`src/rtl/led_sched.sv`:
```
// LED scheduler: free-running chase display, handed to one of two requesters
// for HOLD_TICKS display ticks under round-robin arbitration. Optional blink: LED_SCHED_BLINK_EN.
module led_sched #(
  parameter int unsigned CLK_DIV    = 10000000,
  parameter int unsigned HOLD_TICKS = 8
) (
  input  logic       clk,
  input  logic       nrst,
  input  logic [1:0] req,
  input  logic [3:0] pat0,
  input  logic [3:0] pat1,
  output logic [1:0] gnt,
  output logic       done,
  output logic [3:0] led
);

  typedef enum logic {StChase, StHold} state_e;

  localparam logic [31:0] DivLast  = 32'(CLK_DIV - 1);
  localparam logic [7:0]  HoldLast = 8'(HOLD_TICKS - 1);

  state_e      state_q, state_d;
  logic [31:0] div_q, div_d;
  logic [7:0]  hcnt_q, hcnt_d;
  logic [1:0]  idx_q, idx_d;
  logic [1:0]  ptr_q, ptr_d;
  logic [1:0]  gnt_q, gnt_d;
  logic        done_q, done_d;
  logic [3:0]  led_q, led_d;
  logic        tick;
  logic        win1;
`ifdef LED_SCHED_BLINK_EN
  logic [3:0]  pat_q, pat_d;
  logic        dark_q, dark_d;
`endif

  function automatic logic [3:0] chase_step(input logic [1:0] idx);
    logic [3:0] s;
    s      = 4'b1111;
    s[idx] = 1'b0;
    return s;
  endfunction

  assign tick = (div_q == DivLast);

  always_comb begin
    div_d   = tick ? 32'd0 : div_q + 32'd1;
    state_d = state_q;
    hcnt_d  = hcnt_q;
    idx_d   = idx_q;
    ptr_d   = ptr_q;
    gnt_d   = gnt_q;
    done_d  = 1'b0;
    led_d   = led_q;
    // ptr_q holds the last released grant; 00 after reset so requester 0 wins a tie.
    win1    = (req == 2'b11) ? ptr_q[0] : req[1];
`ifdef LED_SCHED_BLINK_EN
    pat_d   = pat_q;
    dark_d  = dark_q;
`endif
    unique case (state_q)
      StChase: begin
        if (req != 2'b00) begin
          // A tick coinciding with a grant does not advance the chase.
          state_d = StHold;
          hcnt_d  = 8'd0;
          gnt_d   = win1 ? 2'b10 : 2'b01;
          led_d   = ~(win1 ? pat1 : pat0);
`ifdef LED_SCHED_BLINK_EN
          pat_d   = win1 ? pat1 : pat0;
          dark_d  = 1'b0;
`endif
        end else if (tick) begin
          led_d = chase_step(idx_q);
          idx_d = idx_q + 2'd1;
        end
      end
      StHold: begin
        if (((req & gnt_q) == 2'b00) || (tick && hcnt_q == HoldLast)) begin
          state_d = StChase;
          gnt_d   = 2'b00;
          done_d  = 1'b1;
          ptr_d   = gnt_q;
          led_d   = chase_step(idx_q);
        end else if (tick) begin
          hcnt_d = hcnt_q + 8'd1;
`ifdef LED_SCHED_BLINK_EN
          dark_d = ~dark_q;
          led_d  = dark_q ? ~pat_q : 4'b1111;
`endif
        end
      end
      default: state_d = StChase;
    endcase
  end

  always_ff @(posedge clk) begin
    if (!nrst) begin
      state_q <= StChase;
      div_q   <= 32'd0;
      hcnt_q  <= 8'd0;
      idx_q   <= 2'd0;
      ptr_q   <= 2'b00;
      gnt_q   <= 2'b00;
      done_q  <= 1'b0;
      led_q   <= 4'b1111;
`ifdef LED_SCHED_BLINK_EN
      pat_q   <= 4'd0;
      dark_q  <= 1'b0;
`endif
    end else begin
      state_q <= state_d;
      div_q   <= div_d;
      hcnt_q  <= hcnt_d;
      idx_q   <= idx_d;
      ptr_q   <= ptr_d;
      gnt_q   <= gnt_d;
      done_q  <= done_d;
      led_q   <= led_d;
`ifdef LED_SCHED_BLINK_EN
      pat_q   <= pat_d;
      dark_q  <= dark_d;
`endif
    end
  end

  assign gnt  = gnt_q;
  assign done = done_q;
  assign led  = led_q;

endmodule

```
`config.mk`:
```
export PLATFORM = ihp-sg13g2
export DESIGN_NAME = led_sched
export DESIGN_NICKNAME = d
export VERILOG_FILES = /design/src/rtl/led_sched.sv
export SDC_FILE = /design/constraint.sdc
export NUM_CORES = 1
export LEC_CHECK = 0
export ABC_AREA = 0
export ABC_CLOCK_PERIOD_IN_PS = 2100
export BUFFER_PORTS_ARGS = -buffer_cell sg13g2_buf_2
export CAP_MARGIN = 30
export CORE_MARGIN = 30
export CORE_UTILIZATION = 60
export DETAILED_ROUTE_END_ITERATION = 8
export GPL_TIMING_DRIVEN = 1
export PLACE_DENSITY = 0.9
export SYNTH_ARGS = -nofsm -noshare
export SYNTH_HDL_FRONTEND = slang
export SYNTH_SLANG_ARGS = --single-unit
export TNS_END_PERCENT = 10
```
`constraint.sdc`:
```
create_clock -name clk -period 2.1 [get_ports clk]
set_input_delay 0.315 -clock clk [delete_from_list [all_inputs] [get_ports clk]]
set_output_delay 0.315 -clock clk [all_outputs]
set_load 0.03 [all_outputs]
```
==> results of run 1 <==
-- flip-flops by register name, indices dropped and copies added (netlist names) --
register,cells
led,4
ptr_q,1
gnt,2
state_q,1
done,1
div_q,32
hcnt_q,8
idx_q,2
-- cells in the final DEF (no fill, tap or decap), types with 12 or more instances in the layout --
| master | Yosys | final |
|---|---|---|
| nand2_1 | 20 | 20 |
| o21ai_1 | 12 | 12 |
| nand4_1 | 12 | 12 |
| nand3_1 | 15 | 15 |
| buf_2 | 2 | 19 |
| xor2_1 | 23 | 23 |
| dfrbpq_1 | 51 | 51 |
| a21oi_1 | 12 | 12 |
| nor2_1 | 47 | 47 |
| tiehi | 1 | 51 |
| xnor2_1 | 12 | 12 |
| inv_1 | 12 | 17 |
-- critical path, delay by kind of cell, from the launching register on --
kind,cells,cell delay (ns)
flops,1,0.22
buf+inv,2,0.35
simple gates,6,1.04
-- where the power goes --
group          internal [mW]  switching [mW]
Combinational         0.0384          0.0644
Clock                  0.165           0.208
Sequential              1.32         0.00837
Total                   1.53           0.280
-- layer usage --
layer	wire, µm	global-route usage
Metal4	187	0
Metal2	4197	0.1315
Metal5	0	0
Metal3	3113	0.06973
-- logic make-up (layout without fill, tap and decap cells) --
family | count (synthesis) | count (layout) | share of synthesized area
other | 1 | 51 | 0.001500
AOI/OAI and AO/OA | 27 | 27 | 0.05248
xor gates and xnor gates | 35 | 35 | 0.1050
and+or+nand+nor | 141 | 141 | 0.2696
buffers and inverters | 22 | 52 | 0.03262
muxes | 6 | 6 | 0.02250
DFF | 51 | 51 | 0.5163
-- area by class of cell --
class | count | area [µm²]
Timing Repair Buffer | 26 | 223.2
Sequential cell | 51 | 2498
Inverter | 12 | 65.32
Clock inverter | 5 | 27.22
Tie cell | 51 | 370.1
Fill cell | 364 | 2272
Multi-Input combinational cell | 209 | 2175
Clock buffer | 9 | 130.6
-- worst paths after layout --
kind | start | end
setup / recovery | div_q[22]$_SDFF_PP0_ | div_q[20]$_SDFF_PP0_
hold / removal | div_q[0]$_SDFF_PP0_ | div_q[0]$_SDFF_PP0_
hold reg to reg | div_q[0]$_SDFF_PP0_ | div_q[0]$_SDFF_PP0_
setup reg to reg | div_q[22]$_SDFF_PP0_ | div_q[20]$_SDFF_PP0_
-- metrics by stage --
stage / instances / total power [mW] / hold WS [ns]
floorplan: 333 / 1.419 / 0.2809
global placement: 349 / 1.449 / 0.2938
detailed placement: 349 / 1.451 / 0.3122
CTS: 363 / 1.818 / 0.3254
global route: 363 / 1.861 / 0.3384
finish: 363 / 1.808 / 0.3231
==> flow_metrics.py, run 1 <==
metrics = {
    "timing": {
        "worstMarginPinSlew_ns": 0.3005,
        "timing.final.ws_setup_ns": 0.3665,
        "rsz0062_at_grt": "no",
        "slew_headroom": 0.8802,
        "fmax_mhz": 576.9,
        "fin_crit_sh": 0.8255,
        "finalMaxSlewViolations": 0,
        "drv_fanout": 0,
        "finalSetupTns_ns": 0,
        "period_minus_slack_ns": 1.734,
        "finalHoldViolations": 0,
        "setup_viol": 0,
        "fin_skew_ns": 0.005895,
    },
    "route": {
        "drtIter0Drc": 150,
        "viasPerCell": 5.545,
        "ant_nets": 0,
        "route.vias.total": 2013,
        "route.detailed.drc": 0,
        "drtPass1Iterations": 4,
        "drt-total-wl_mm": 7.498,
        "post_drt_wl_per_cell_um": 20.66,
    },
    "critical_path": {
        "r2r_cells": 8,
        "cp-end-kind": "flip-flop",
        "cpPeakStageDelay_ns": 0.32,
        "start_kind": "flip-flop",
        "path_max_fanout": 8,
        "required_ns": 2.21,
        "path_cells": "or4_1 -> nor4_1 -> and4_1 -> nand2_1 -> nand2_1 -> buf_1 -> buf_1 -> nor2_1",
        "arrival_ns": 1.85,
        "r2r_slack_ns": 0.37,
        "path_class": "reg -> reg",
        "crit_slowest_cell": "and4_1",
    },
    "grt": {
        "grt_start_max_net_pins": 9,
        "overflow": 0,
        "grt_pass1_vias": 2087,
        "grt_antenna_before_repair": 0,
        "grt_pass1_wl_mm": 12.19,
        "grt_use_total": 0.04852,
    },
    "die": {
        "start_util": 0.6234,
        "die_w_um": 149.8,
        "ios": 19,
        "die_area_um2": 22440,
        "rows": 23,
        "die_h_um": 149.8,
        "taps": 0,
        "core_um2": 7762,
    },
    "clock_tree": {
        "cts_buffer_depth": 2,
        "clkLatencyLatePin_ns": 0.23,
        "cts_sinks": 51,
        "post-cts-setup-buffers": 0,
        "h-tree-depth": 3,
        "cts-root-buf": "buf_4",
        "cts_tree": "built",
        "post_cts_resize_count": 0,
        "clk_pin_slew_ns": 0.05,
        "postCtsHoldBufs": 0,
        "numCtsBuffers": 9,
    },
    "final_layout": {
        "area_growth_pct": 13.46,
        "final_util": 0.7073,
        "n_antenna_cell": 0,
        "fin_nets": 372,
        "stdcell_area_um2": 5490,
        "drive_gt1_frac": 0.08815,
    },
    "min_path": {
        "hold_depth": 1,
        "hold_path_class": "reg -> reg",
    },
    "synth": {
        "ys_warn_count": 1,
        "synth.distinct_cells": 31,
        "synthCells": 283,
        "ys_seq_area_frac": 0.5163,
        "synth_area_leader_cell": "dfrbpq_1",
        "synth_top_area_share": 0.5163,
        "synth.avg_cell_area_um2": 17.10,
        "synthTopCellsByCount": "dfrbpq_1, nor2_1, xor2_1",
        "synth_flop_cell": "dfrbpq_1",
        "netlist_area_um2": 4839,
        "synth-seq-cells": 51,
        "synth_area_leaders": "dfrbpq_1, nor2_1, xor2_1",
        "yosys.cell_count.top_type": "dfrbpq_1",
    },
    "placed_design": {
        "place_area_um2": 5333,
        "place_ws_ns": 0.3835,
        "port_buffers": 18,
        "place_hpwl_mm": 5.777,
        "gp_congestion": 0.5166,
    },
    "job": {
        "maxCapViolCount": 0,
    },
    "power_and_ir_drop": {
        "peakVddDrop_v": 0.002642,
        "leakagePower_nw": 163.8,
        "powerDensity_nw_per_um2": 329.4,
    },
    "outcome": {
        "status": "finished, final reports clean",
    },
}
Note: power is estimated with default switching activity, not from simulation.
==> inputs of run 2 (changes only) <==
ABC_CLOCK_PERIOD_IN_PS = 1500   (was 2100)
CORE_UTILIZATION = 54   (was 60)
PLACE_DENSITY = 0.86   (was 0.9)
clock period = 1.5 ns   (was 2.1 ns; I/O delays follow)
==> run 2 against run 1 <==
Compared with the run above: clock skew is 0.0020 ns lower; sequential share of layout area is 1.3 points lower; hold slack worse by 0.11 ns; critical path depth stayed put; largest cell class unchanged; highest routed layer unchanged.
==> flow_metrics.py, run 2 (synthesized netlist as in run 1, its figures left out) <==
metrics = {
    "power_and_ir_drop": {
        "powerDensity_nw_per_um2": 448.9,
        "peakVddDrop_v": 0.002534,
        "leakagePower_nw": 205.0,
    },
    "route": {
        "drtPass1Iterations": 4,
        "route.vias.total": 2083,
        "drtIter0Drc": 91,
        "post_drt_wl_per_cell_um": 19.35,
        "viasPerCell": 5.482,
        "wl_metal2_mm": 4.113,
        "wl_metal3_mm": 3.112,
        "ant_nets": 0,
        "route.detailed.drc": 0,
        "drt-total-wl_mm": 7.352,
        "wl_metal4_um": 126,
    },
    "clock_tree": {
        "cts-root-buf": "buf_4",
        "h-tree-depth": 3,
        "numCtsBuffers": 9,
        "cts_sinks": 51,
        "cts_tree": "built",
        "clk_pin_slew_ns": 0.05,
        "cts_buffer_depth": 2,
        "clkLatencyLatePin_ns": 0.23,
    },
    "timing": {
        "fin_skew_ns": 0.003864,
        "worstMarginPinSlew_ns": 0.2573,
        "slew_headroom": 0.8974,
        "fin_crit_sh": 0.9530,
        "finalMaxSlewViolations": 0,
        "period_minus_slack_ns": 1.430,
        "fmax_mhz": 699.5,
        "setup_viol": 0,
        "finalHoldViolations": 0,
        "drv_fanout": 0,
        "rsz0062_at_grt": "yes",
        "finalSetupTns_ns": 0,
    },
    "grt": {
        "grt_use_total": 0.04275,
        "grt_antenna_before_repair": 0,
        "grt_start_max_net_pins": 9,
        "overflow": 0,
        "grt_pass1_vias": 2127,
        "grt_pass1_wl_mm": 11.82,
    },
    "critical_path": {
        "cp_num_cells": 8,
        "required_ns": 1.61,
        "cpPeakStageDelay_ns": 0.23,
        "cp_num_buf_inv": 2,
        "r2r_slack_ns": 0.07,
        "start_kind": "flip-flop",
        "path_cells": "or4_1 -> nor4_2 -> and4_2 -> buf_1 -> buf_1 -> a22oi_1 -> or3_1 -> a21oi_1",
        "r2r_cells": 8,
        "crit_path_start": "div_q[24]$_SDFF_PP0_",
        "cp-endpoint": "hcnt_q[7]$_SDFFE_PN0P_",
        "path_delay_family": "simple AND/OR/NAND/NOR gates",
        "cp-end-kind": "flip-flop",
        "cpMostUsedCell": "buf_1",
        "timing.rr.end": "hcnt_q[7]$_SDFFE_PN0P_",
        "path_class": "reg -> reg",
        "crit_slowest_cell": "or4_1",
        "arrival_ns": 1.53,
        "path_max_fanout": 5,
        "r2r-start": "div_q[24]$_SDFF_PP0_",
    },
    "final_layout": {
        "fin_nets": 389,
        "area_growth_pct": 16.76,
        "largest_register_ffs": 32,
        "top_register": "div_q",
        "instances_no_fill": 380,
        "layout_common_cells": "dfrbpq_1, tiehi, nor2_1",
        "n_antenna_cell": 0,
        "drive_gt1_frac": 0.09737,
    },
    "die": {
        "die_w_um": 154.7,
        "die_area_um2": 23920,
        "rows": 24,
        "die_h_um": 154.7,
        "core_um2": 8535,
        "ios": 19,
        "taps": 0,
        "start_util": 0.5670,
    },
    "min_path": {
        "hold_path_class": "in -> reg",
    },
    "placed_design": {
        "port_buffers": 18,
        "place_hpwl_mm": 5.718,
        "placed_cells": 361,
        "gp_congestion": 0.5089,
    },
    "outcome": {
        "status": "finished, final reports clean",
    },
    "job": {
        "maxCapViolCount": 0,
    },
}
-- run 2: cell types whose count changed in the layout (fill, tap and decap cells not counted) --
cell	change
buf_2	+1
nor4_2	+3
buf_1	+16
and4_2	+1
nor4_1	-3
and4_1	-1
-- run 2: per-stage QoR --
step	area (µm²)	hold slack [ns]	total power, mW	setup slack, ns	util
5_1_grt	5650	0.2057	2.609	-0.01097	0.6620
4_1_cts	5577	0.1961	2.545	0.01678	0.6535
3_5_place_dp	5418	0.3042	2.033	0.01149	0.6348
6_report	5650	0.2088	2.537	0.07049	0.6620
2_1_floorplan	5202	0.2809	1.987	0.04492	-
3_3_place_gp	5418	0.3010	2.029	0.07285	0.6348
-- run 2: repair_timing --
action	in CTS	in global routing
endpoints found under the setup margin	4	36
hold buffers	0	0
gates cloned	0	0
setup buffers	0	5
pin swaps	0	5
resized for setup	1	5
-- run 2: tightest hold or removal path, stage by stage --
cell     delay, ns
buf_2         0.08
nand4_1       0.05
o21ai_1       0.05
-- run 2: cell type report --
type	instances	area, µm²
sequential	51	2498
fill	415	2885
clock inverter	5	27.22
tie	51	370.1
inverter	12	65.32
clock buffer	9	130.6
multi-input combinational	209	2210
timing repair buffer	43	348.4
-- run 2: how the worst min path moves through the flow --
stage,start,to,depth (start not counted)
floorplan,div_q[0]$_SDFF_PP0_,div_q[0]$_SDFF_PP0_,1
finish,nrst,hcnt_q[0]$_SDFFE_PN0P_,3
global route,nrst,hcnt_q[0]$_SDFFE_PN0P_,3
global placement,div_q[0]$_SDFF_PP0_,div_q[0]$_SDFF_PP0_,1
detailed placement,div_q[0]$_SDFF_PP0_,div_q[0]$_SDFF_PP0_,1
CTS,nrst,hcnt_q[0]$_SDFFE_PN0P_,3
-- run 2: power breakdown --
group	internal (mW)	switching [mW]	total (mW)
Sequential	1.85	0.0104	1.86
Clock	0.231	0.295	0.526
Combinational	0.0558	0.0902	0.146
-- run 2: routing by layer --
| metal | vias up | global-route usage | part of all wire |
|---|---|---|---|
| Metal5 | - | 0 | 0 |
| Metal4 | 0 | 0 | 0.017 |
| Metal3 | 38 | 0.06704 | 0.42 |
| Metal2 | 899 | 0.1086 | 0.56 |
| Metal1 | 1146 | - | - |
